**src/rtl/mul8_shift_add_pkg.sv**
```systemverilog
// mul8_shift_add_pkg: shared state encoding and sizing constants for the shift-add multiplier
package mul8_shift_add_pkg;
    localparam int MUL_WIDTH = 8;
    localparam int MUL_ITER = 8;
    typedef enum logic [1:0] {
        IDLE = 2'b00,
        RUN  = 2'b01,
        DONE = 2'b10
    } state_t;
endpackage

```
**src/rtl/mul8_shift_add_if.sv**
```systemverilog
// mul8_shift_add_if: start/done handshake and operand/result bus of the multiplier
interface mul8_shift_add_if;
    import mul8_shift_add_pkg::*;
    logic                       start;
    logic [MUL_WIDTH-1:0]       a;
    logic [MUL_WIDTH-1:0]       b;
    logic                       ready;
    logic                       busy;
    logic                       done;
    logic [2*MUL_WIDTH-1:0]     product;
    modport master (output start, a, b, input ready, busy, done, product);
    modport slave (input start, a, b, output ready, busy, done, product);
endinterface

```
**src/rtl/full_adder_8bit.sv**
```systemverilog
// full_adder_8bit: 8-bit ripple-carry adder
module full_adder_8bit (
    input  logic [7:0] i_a,
    input  logic [7:0] i_b,
    input  logic       i_cin,
    output logic [7:0] o_sum,
    output logic       o_cout
);
    logic [8:0] w_c;
    assign w_c[0] = i_cin;
    for (genvar i = 0; i < 8; i++) begin : g_bit
        assign o_sum[i] = i_a[i] ^ i_b[i] ^ w_c[i];
        assign w_c[i+1] = (i_a[i] & i_b[i]) | (w_c[i] & (i_a[i] ^ i_b[i]));
    end
    assign o_cout = w_c[8];
endmodule

```
**src/rtl/mul8_shift_add.sv**
```systemverilog
// mul8_shift_add: sequential unsigned 8x8->16 shift-add multiplier, fixed 8-iteration latency
module mul8_shift_add
    import mul8_shift_add_pkg::*;
#(
    parameter int WIDTH = MUL_WIDTH,
    parameter int ITER  = MUL_ITER
) (
    input  logic               clk,
    input  logic               rst,
    mul8_shift_add_if.slave    bus
);
    state_t               r_state, w_next;
    logic [WIDTH-1:0]     r_m;
    logic [2*WIDTH-1:0]   r_aq;
    logic [3:0]           r_count;
    logic [2*WIDTH-1:0]   r_product;
    logic [WIDTH-1:0]     w_addend, w_sum;
    logic                 w_cout, w_load, w_last;
    logic [2*WIDTH-1:0]   w_shift;

    assign w_addend = r_aq[0] ? r_m : '0;

    full_adder_8bit u_add (
        .i_a    (r_aq[2*WIDTH-1:WIDTH]),
        .i_b    (w_addend),
        .i_cin  (1'b0),
        .o_sum  (w_sum),
        .o_cout (w_cout)
    );

    // C is shifted straight into A[7], so the post-shift C bit is always zero and needs no storage
    assign w_shift = {w_cout, w_sum, r_aq[WIDTH-1:1]};
    assign w_load  = bus.start && (r_state == IDLE || r_state == DONE);
    assign w_last  = r_count == 4'(ITER - 1);

    always_comb begin
        w_next = IDLE;
        case (r_state)
            IDLE:    w_next = bus.start ? RUN : IDLE;
            RUN:     w_next = w_last ? DONE : RUN;
            DONE:    w_next = bus.start ? RUN : IDLE;
            default: w_next = IDLE;
        endcase
    end

    always_ff @(posedge clk) begin
        if (rst) begin
            r_state   <= IDLE;
            r_m       <= '0;
            r_aq      <= '0;
            r_count   <= '0;
            r_product <= '0;
        end else begin
            r_state <= w_next;
            if (w_load) begin
                r_m     <= bus.a;
                r_aq    <= {{WIDTH{1'b0}}, bus.b};
                r_count <= '0;
            end else if (r_state == RUN) begin
                r_aq    <= w_shift;
                r_count <= r_count + 4'd1;
                if (w_last) r_product <= w_shift;
            end
        end
    end

    assign bus.ready   = r_state == IDLE || r_state == DONE;
    assign bus.busy    = r_state == RUN;
    assign bus.done    = r_state == DONE;
    assign bus.product = r_product;
endmodule

```
**src/flat_wrapper.sv**
```systemverilog
// flat-port wrapper written by rule: the top's interface ports become plain ports
module mul8_shift_add_flat import mul8_shift_add_pkg::*;
#(
    parameter int WIDTH = MUL_WIDTH,
    parameter int ITER  = MUL_ITER
)
  (clk, rst, bus_start, bus_a, bus_b, bus_ready, bus_busy, bus_done, bus_product);
  mul8_shift_add_if bus_i ();
  input  logic clk;
  input  logic rst;
  input wire logic [$bits(bus_i.start)-1:0] bus_start;
  input wire logic [$bits(bus_i.a)-1:0] bus_a;
  input wire logic [$bits(bus_i.b)-1:0] bus_b;
  output wire logic [$bits(bus_i.ready)-1:0] bus_ready;
  output wire logic [$bits(bus_i.busy)-1:0] bus_busy;
  output wire logic [$bits(bus_i.done)-1:0] bus_done;
  output wire logic [$bits(bus_i.product)-1:0] bus_product;
  assign bus_i.start = bus_start;
  assign bus_i.a = bus_a;
  assign bus_i.b = bus_b;
  assign bus_ready = bus_i.ready;
  assign bus_busy = bus_i.busy;
  assign bus_done = bus_i.done;
  assign bus_product = bus_i.product;
  mul8_shift_add #(.WIDTH(WIDTH), .ITER(ITER)) u_core (.clk(clk), .rst(rst), .bus(bus_i));
endmodule
```
**config.mk**
```make
export PLATFORM = asap7
export DESIGN_NAME = mul8_shift_add_flat
export DESIGN_NICKNAME = d
export VERILOG_FILES = /design/src/rtl/mul8_shift_add_pkg.sv /design/src/rtl/mul8_shift_add_if.sv /design/src/rtl/full_adder_8bit.sv /design/src/rtl/mul8_shift_add.sv /design/src/flat_wrapper.sv
export SDC_FILE = /design/constraint.sdc
export NUM_CORES = 1
export LEC_CHECK = 0
export ABC_AREA = 1
export BUFFER_PORTS_ARGS = -buffer_cell BUFx4_ASAP7_75t_R
export CORE_MARGIN = 1
export CORE_UTILIZATION = 57
export CORNER = TC
export CTS_CLUSTER_SIZE = 30
export DETAILED_ROUTE_END_ITERATION = 16
export PLACE_DENSITY = 0.9
export SLEW_MARGIN = 20
export SYNTH_ARGS = -nofsm -noshare
export SYNTH_HDL_FRONTEND = slang
export SYNTH_SLANG_ARGS = --single-unit
```
**constraint.sdc**
```tcl
# times in ps, capacitances in fF
create_clock -name clk -period 570 [get_ports clk]
set_clock_uncertainty 10 [all_clocks]
set_input_delay 114 -clock clk [delete_from_list [all_inputs] [get_ports clk]]
set_output_delay 114 -clock clk [all_outputs]
set_load 3 [all_outputs]
```
---- Word-level counts from Yosys, hierarchy flattened ----
Cells that the tools add are included.
storage, ports and cells
  bits in registers ....................... 46
  bits of input ports ..................... 19
  output and inout port bits .............. 19
  word-level logic and storage cells ...... 61
operators by class
  add/subtract/negate cells ............... 1
  equal/unequal tests ..................... 3
  multiplexer cells ....................... 6
  bitwise logic cells ..................... 38
  reduce and logical (&&, ||, !) cells .... 7
operators with widths
  kind                                           number
  two-way mux 8 bit                              3
  AND 1 bit                                      15
  bitwise XOR 1 bit                              15
  bitwise OR 1 bit                               7
  adder 4 x 1 -> 4 bit, second input constant    1
  == test 4 x 3 -> 1 bit, second input constant  1
  one-hot mux 2 bit (2 select lines)             1
  OR reduction 2 bit                             2
  AND reduction 3 bit                            1
  == test 2 x 1 -> 1 bit, second input constant  1
  == test 2 bit, second input constant           1
  logical NOT 2 bit                              1
  two-way mux 2 bit                              1
  nonzero test 2 bit                             1
  logical AND 1 bit                              1
  logical OR 1 bit                               1
  two-way mux 1 bit                              1
  NOT 1 bit                                      1

---- Depth between registers and ports, before layout ----
Gate-level depths: netlist of the first run.
  depth after elaboration ................. 16
  depth in mapped cells ................... 18
  depth with buffers taken out ............ 17

---- Modules after synthesis ----
From an unflattened synthesis of the first run, not the netlist that was laid out.
unflattened totals
  cell total of the unflattened synthesis .. 263
  area, all modules ....................... 35.925 um^2
by module, submodules not included
  module           instances  cells an instance  area an instance (um^2)  sequential area each (um^2)
  mul8_shift_add   1          239                33.126                   13.414
  full_adder_8bit  1          24                 2.799                    0.000

---- Worst setup path after synthesis of the first run ----
Ideal clock, no wire load.
  path type ............................... register to register
  start point ............................. register u_core.r_aq[0]
  end point ............................... register u_core.r_product[14] (netlist: u_core.bus.product[14])
  setup time .............................. 21.3 ps
  arrival ................................. 491.9 ps
  data required time ...................... 538.7 ps
  slack ................................... 46.8 ps
  cell stages (with the launch flop) ...... 19
  buffers on the path ..................... 1
  clock period less this slack ............ 523.2 ps
  cells stage by stage .................... DFFHQNx1 BUFx2 NOR2x1 AND2x2 FAx1 INVx1 FAx1 INVx1 FAx1 INVx1 FAx1 INVx1 FAx1 INVx1 FAx1 FAx1 AND3x1 NAND2x1 AOI21x1
on the way
  cells in the longest elaborated chain, start to end .. 15
  elaborated cells on any way between the ends .. 28
  classes of those cells .................. 1 x mux; 27 x bitwise
RTL lines
  element                                         line                   source
  from (decl)                                     mul8_shift_add.sv:14   logic [2*WIDTH-1:0] r_aq;
  from (signal assigned)                          mul8_shift_add.sv:57   r_aq <= {{WIDTH{1'b0}}, bus.b};
  from (signal assigned)                          mul8_shift_add.sv:60   r_aq <= w_shift;
  two-way mux 8 bit *                             mul8_shift_add.sv:21   assign w_addend = r_aq[0] ? r_m : '0;
  AND 1 bit or bitwise XOR 1 bit (tied branches)  full_adder_8bit.sv:13  assign w_c[i+1] = (i_a[i] & i_b[i]) | (w_c[i] & (i_a[i] ^ i_b[i]));
  AND 1 bit                                       full_adder_8bit.sv:13
  bitwise OR 1 bit                                full_adder_8bit.sv:13
  AND 1 bit                                       full_adder_8bit.sv:13
  bitwise OR 1 bit                                full_adder_8bit.sv:13
  AND 1 bit                                       full_adder_8bit.sv:13
  bitwise OR 1 bit                                full_adder_8bit.sv:13
  AND 1 bit                                       full_adder_8bit.sv:13
  bitwise OR 1 bit                                full_adder_8bit.sv:13
  AND 1 bit                                       full_adder_8bit.sv:13
  bitwise OR 1 bit                                full_adder_8bit.sv:13
  AND 1 bit                                       full_adder_8bit.sv:13
  bitwise OR 1 bit                                full_adder_8bit.sv:13
  bitwise XOR 1 bit *                             full_adder_8bit.sv:12  assign o_sum[i] = i_a[i] ^ i_b[i] ^ w_c[i];
  named net u_core.u_add.o_sum[7]                 full_adder_8bit.sv:6   output logic [7:0] o_sum,
  to (signal assigned)                            mul8_shift_add.sv:62   if (w_last) r_product <= w_shift;
  to (decl)                                       mul8_shift_add.sv:16   logic [2*WIDTH-1:0] r_product;
The timed path passes the listed nets; every way through them passes the cells marked *.
A chain may end at the register's enable or synchronous reset.

---- Worst setup path after layout of the first run ----
Same ends and word-level chain as after synthesis.

==> run_results.csv, run 1 <==
group,metric,value,unit
outcome,status,"complete, no violations",
timing,rsz0062_at_grt,"false",
die,dieArea,92.7,µm²
place,gp_congestion,0.510,
place,dp_cells,326,
die,initial_utilization,60.2,%
worst_setup_path,path_class,"flop to flop",
clock_network,insertion_delay,55,ps
yosys,yosys_warnings,1,
yosys,ys.flop_type,"DFFHQNx1",
finish,multi_input_area,16.3,µm²
clock_network,tritoncts,"done",
clock_network,cts-htree-levels,2,
clock_network,clockRootBuffer,"BUFx2",
yosys,synthCells,245,
global_routing,grt_pass1_wl,847,µm
yosys,avgSynthCellArea,0.135,µm²
route,vias,1974,
timing,setup_viol,0,
finish,stdcell_count,333,
timing,setup_slack,43.7,ps
timing,relSlewSlack,56.6,%
worst_setup_path,crit_required,601,ps
power_and_ir_drop,leakage,34.0,nW
worst_setup_path,cp-start-kind,"flop",
finish,diodes,0,
global_routing,grt_start_max_net_pins,27,
timing,drv_slew,0,
global_routing,overflow,0,
route,m2_length,188,µm
yosys,synth_nets,271,
timing,worst_slew_pin_slew,139,ps
clock_network,cts.path.max_buffers,2,
die,core-area,55.1,µm²
route,m3WireLength,221,µm
place,placed_area,37.2,µm²
worst_setup_path,crit_path_end_kind,"flop",
run,max-cap-violations,0,
route,ant_nets,0,
clock_network,cts_resized,0,
finish,fin_nets,305,
timing,finalCritPeriodShare,92.3,%
route,m4_length,45,µm
finish,area_growth,14.8,%
timing,fmax,1900,MHz
die,fp.dieW,9.63,µm
place,port_buffers,37,
timing,period_minus_slack,526,ps
clock_network,clock_sinks,46,
yosys,yosysSeqAreaShare,40.4,%
global_routing,grt_usage,7.27,%
finish,fillCellCount,281,
route,drt-wirelength-per-cell,1.44,µm
timing,final_hold_viol_count,0,
route,drt-pass1-iter-count,3,
power_and_ir_drop,power_density,4900,nW/µm²
clock_network,clkTransAtPathRegs,40,ps
finish,design_area,38.1,µm²
route,drt_wl_total,478,µm
route,route.top_layer_used,"M5",
place,hpwlAfterDp,363,µm
global_routing,first_global_vias,1962,
die,dieHeight,9.63,µm
timing,fin_tns_setup,0,ps
route,drcViolationCount,0,
die,num_rows,27,
hold_path,hold_class,"flop to flop",
place,pre_cts_ws,49.6,ps
yosys,netlist_area,33.2,µm²
route,vias_per_cell,5.93,
yosys,ys_async_sr_fraction,0,%
yosys,ys_ff_latch,46,
clock_network,postCtsSetupRepairBufs,0,
worst_setup_path,critPathArrivalTime,558,ps
yosys,ys_types,28,
power_and_ir_drop,max-vdd-ir-drop,1.30,mV
finish,drive_gt1_share,31.9,%
clock_network,ctsHoldBuffers,0,
worst_setup_path,cp_max_fo,8,
route,drtIter0Drc,20,
finish,regArea,13.4,µm²
die,io_pins,38,
clock_network,cts_buffers,5,
## stage by stage
stage,hold slack [ps],utilization [%],power (mW)
3_5_place_dp,44.2,67.5,0.133
5_1_grt,45.3,69.1,0.191
6_report,42.3,69.1,0.187
2_1_floorplan,42.2,-,0.129
3_3_place_gp,43.6,67.5,0.133
4_1_cts,42.4,69.1,0.187
## where the power goes
group          leakage [nW]  internal, mW  switching, mW  total [mW]
registers              10.2        0.0996        0.00393       0.104
logic                  22.7        0.0104         0.0148      0.0252
clock network          1.13        0.0281         0.0297      0.0578
total                  34.0         0.138         0.0485       0.187
## placed cells by master (no fill, tap or decap), types with 6 or more instances in the layout
master,count
INVx1,38
FAx1,7
BUFx2,6
OA211x2,9
OAI21x1,19
NOR2x2,6
AO21x1,8
AOI21x1,10
NAND2x1,25
DFFHQNx1,46
AOI221x1,7
AND2x2,17
NOR2x1,24
BUFx4,37
## logic make-up (layout without fill, tap and decap cells)
family	after synthesis	after routing	synth area share [%]
DFF	46	46	40.4
and+or+nand+nor	82	82	23.9
buffers and inverters	54	88	10.3
adders and majority gates	7	7	4.31
xor gates and xnor gates	1	1	0.484
AOI/OAI and AO/OA	55	55	20.6
## Yosys cell counts (2+ instances only)
cell type,count,area share [%]
AND2x2,17,4.5
AND3x1,3,0.79
AO21x1,8,2.1
AOI21x1,10,3.5
AOI221x1,7,4.3
BUFx2,2,0.44
BUFx3,2,0.53
BUFx4f,2,0.70
BUFx6f,4,1.8
DFFHQNx1,46,40
FAx1,7,4.3
INVx1,38,5.0
INVx2,3,0.53
INVx4,2,0.53
NAND2x1,25,6.6
NAND2x2,3,1.3
NOR2x1,24,6.3
NOR2x2,6,2.6
OA211x2,9,3.2
OAI21x1,19,6.7
## registers in the layout (all words and copies together), names as in the netlist
name,cells
u_core.r_count,4
u_core.r_m,8
u_core.bus.product,16
u_core.r_aq,16
u_core.r_state,2
## critical path: stages, from the launching register on
cell      delay [ps]
DFFHQNx1          65
BUFx3             32
NOR2x1            17
FAx1              23
INVx1             19
FAx1              27
INVx1             21
FAx1              26
INVx1             19
FAx1              26
INVx1             20
FAx1              27
INVx1             21
FAx1              37
FAx1              61
AND3x1            34
NAND2x1           13
AOI21x1           12
## layout make-up
cell class,count,area share [%]
inverter,43,5.28
tap,54,4.13
timing repair buffer,38,10.1
sequential,46,35.2
multi-input combinational,145,42.9
clock buffer,7,2.30
## layer usage
| metal | global-route usage, % | up-vias |
|---|---|---|
| M4 | 2.76 | 24 |
| M2 | 16.4 | 1037 |
| M5 | 2.84 | 0 |
| M3 | 13.7 | 95 |
| M6 | 0 | 0 |
| M7 | 0 | - |
| M1 | - | 818 |
## worst paths after layout
check,startpoint,to,slack (ps),depth (start not counted)
max,u_core.r_aq[0],u_core.bus.product[14],44,17
min,u_core.r_count[2],u_core.r_count[2],42,1
max reg2reg,u_core.r_aq[0],u_core.bus.product[14],44,17
min reg2reg,u_core.r_count[2],u_core.r_count[2],42,1
Power figures use the tool's default switching activity.
==> inputs of run 2 (changes only) <==
Settings changed: CORE_ASPECT_RATIO set to 0.8, CORE_UTILIZATION 57 to 59, CTS_BUF_LIST set to BUFx8_ASAP7_75t_R, PLACE_DENSITY 0.9 to 0.92.
==> run_results.csv, run 2 (synthesis results as in run 1) <==
group,metric,value,unit
outcome,status,"complete, no violations",
timing,worst_slew_pin_slew,135,ps
die,dieArea,90.4,µm²
route,drt-pass1-iter-count,2,
global_routing,grt_pass1_wl,858,µm
clock_network,clockRootBuffer,"BUFx8",
route,vias_per_cell,6.18,
worst_setup_path,critPathArrivalTime,537,ps
die,num_rows,24,
clock_network,clock_sinks,46,
global_routing,first_global_vias,1963,
place,hpwlAfterDp,370,µm
clock_network,cts_buffers,5,
clock_network,tritoncts,"done",
die,core-area,53.9,µm²
clock_network,cts-htree-levels,2,
finish,area_growth,15.0,%
worst_setup_path,crit_path_end_kind,"flop",
worst_setup_path,path_class,"flop to flop",
clock_network,ctsHoldBuffers,0,
timing,fin_tns_setup,0,ps
worst_setup_path,crit_required,596,ps
route,drtIter0Drc,28,
die,io_pins,38,
power_and_ir_drop,power_frac_comb,12.8,%
finish,layout_common_cells,"DFFHQNx1, INVx1, BUFx4",
route,m3WireLength,211,µm
route,drt_wl_total,481,µm
timing,final_hold_viol_count,0,
finish,stdcell_count,327,
worst_setup_path,cp_max_fo,8,
power_and_ir_drop,seqPwrFrac,53.1,%
timing,setup_viol,0,
finish,diodes,0,
power_and_ir_drop,power.clock.fraction,34.1,%
route,drcViolationCount,0,
clock_network,cts.path.max_buffers,2,
route,drt-wirelength-per-cell,1.47,µm
timing,fmax,1960,MHz
clock_network,postCtsSetupRepairBufs,0,
finish,fin_nets,305,
power_and_ir_drop,leakage,34.4,nW
timing,period_minus_slack,511,ps
route,m2_length,207,µm
timing,finalCritPeriodShare,89.7,%
global_routing,overflow,0,
timing,relSlewSlack,57.8,%
worst_setup_path,cp-start-kind,"flop",
place,port_buffers,37,
finish,mostFrequentLayoutCell,"DFFHQNx1",
run,max-cap-violations,0,
power_and_ir_drop,max-vdd-ir-drop,1.59,mV
place,dp_cells,320,
global_routing,grt_start_max_net_pins,27,
clock_network,insertion_delay,49,ps
clock_network,cts_resized,0,
power_and_ir_drop,power_density,5170,nW/µm²
finish,finalCoreUtilization,70.8,%
die,initial_utilization,61.6,%
route,ant_nets,0,
die,dieHeight,8.71,µm
clock_network,clkTransAtPathRegs,17,ps
global_routing,grt_usage,7.29,%
power_and_ir_drop,switching_power,0.0495,mW
timing,rsz0062_at_grt,"false",
timing,drv_slew,0,
power_and_ir_drop,internal_power,0.148,mW
route,vias,2022,
hold_path,hold_class,"flop to flop",
finish,drive_gt1_share,31.9,%
place,gp_congestion,0.522,
power_and_ir_drop,sw_frac_of_total,25.1,%
route,m4_length,47,µm
die,fp.dieW,10.4,µm
[run 2: per-stage QoR]
step | hold WS [ps] | cell area (µm²) | total power, mW | setup WS (ps)
global route | 45.8 | 38.2 | 0.202 | 32.6
CTS | 44.4 | 38.2 | 0.198 | 55.3
global placement | 43.6 | 37.0 | 0.133 | 62.8
floorplan | 42.2 | 33.2 | 0.129 | 46.8
detailed placement | 44.4 | 37.0 | 0.133 | 49.4
finish | 44.5 | 38.2 | 0.197 | 59.0
[run 2: worst paths after layout]
kind	from	end	slack, ps	cells after the start
hold / removal	u_core.r_count[2]	u_core.r_count[2]	44	1
setup reg to reg	u_core.r_aq[0]	u_core.bus.product[14]	59	17
hold reg to reg	u_core.r_count[2]	u_core.r_count[2]	44	1
setup / recovery	u_core.r_aq[0]	u_core.bus.product[14]	59	17
[run 2: metal layers]
metal	part of all wire [%]	global-route usage, %
M2	43	17.6
M3	44	12.6
M4	9.8	3.59
M5	3.1	1.97
M6	0	0
M7	0	0
[run 2: power groups by stage]
stage / logic, mW / clock network (mW) / registers, mW
floorplan: 0.0218 / 0 / 0.107
global placement: 0.0250 / 0 / 0.108
detailed placement: 0.0253 / 0 / 0.108
CTS: 0.0254 / 0.0675 / 0.105
global route: 0.0266 / 0.0710 / 0.105
finish: 0.0253 / 0.0672 / 0.105
[run 2: final cells by class]
class                           instances  area, µm²
Timing Repair Buffer                   38       3.86
Multi-Input combinational cell        145       16.3
Inverter                               43       2.01
Clock inverter                          1     0.0729
Sequential cell                        46       13.4
Tap cell                               48       1.40
Clock buffer                            6       1.05
Fill cell                             272       15.7
[run 2: worst max-delay path, cell delays in order (launching register included)]
cell and delay [ps]:
DFFHQNx1 58, BUFx3 32, NOR2x1 18, FAx1 23, INVx1 19, FAx1 26, INVx1 20, FAx1 25
INVx1 19, FAx1 25, INVx1 19, FAx1 25, INVx1 19, FAx1 37, FAx1 63, AND3x1 34
NAND2x1 13, AOI21x1 12
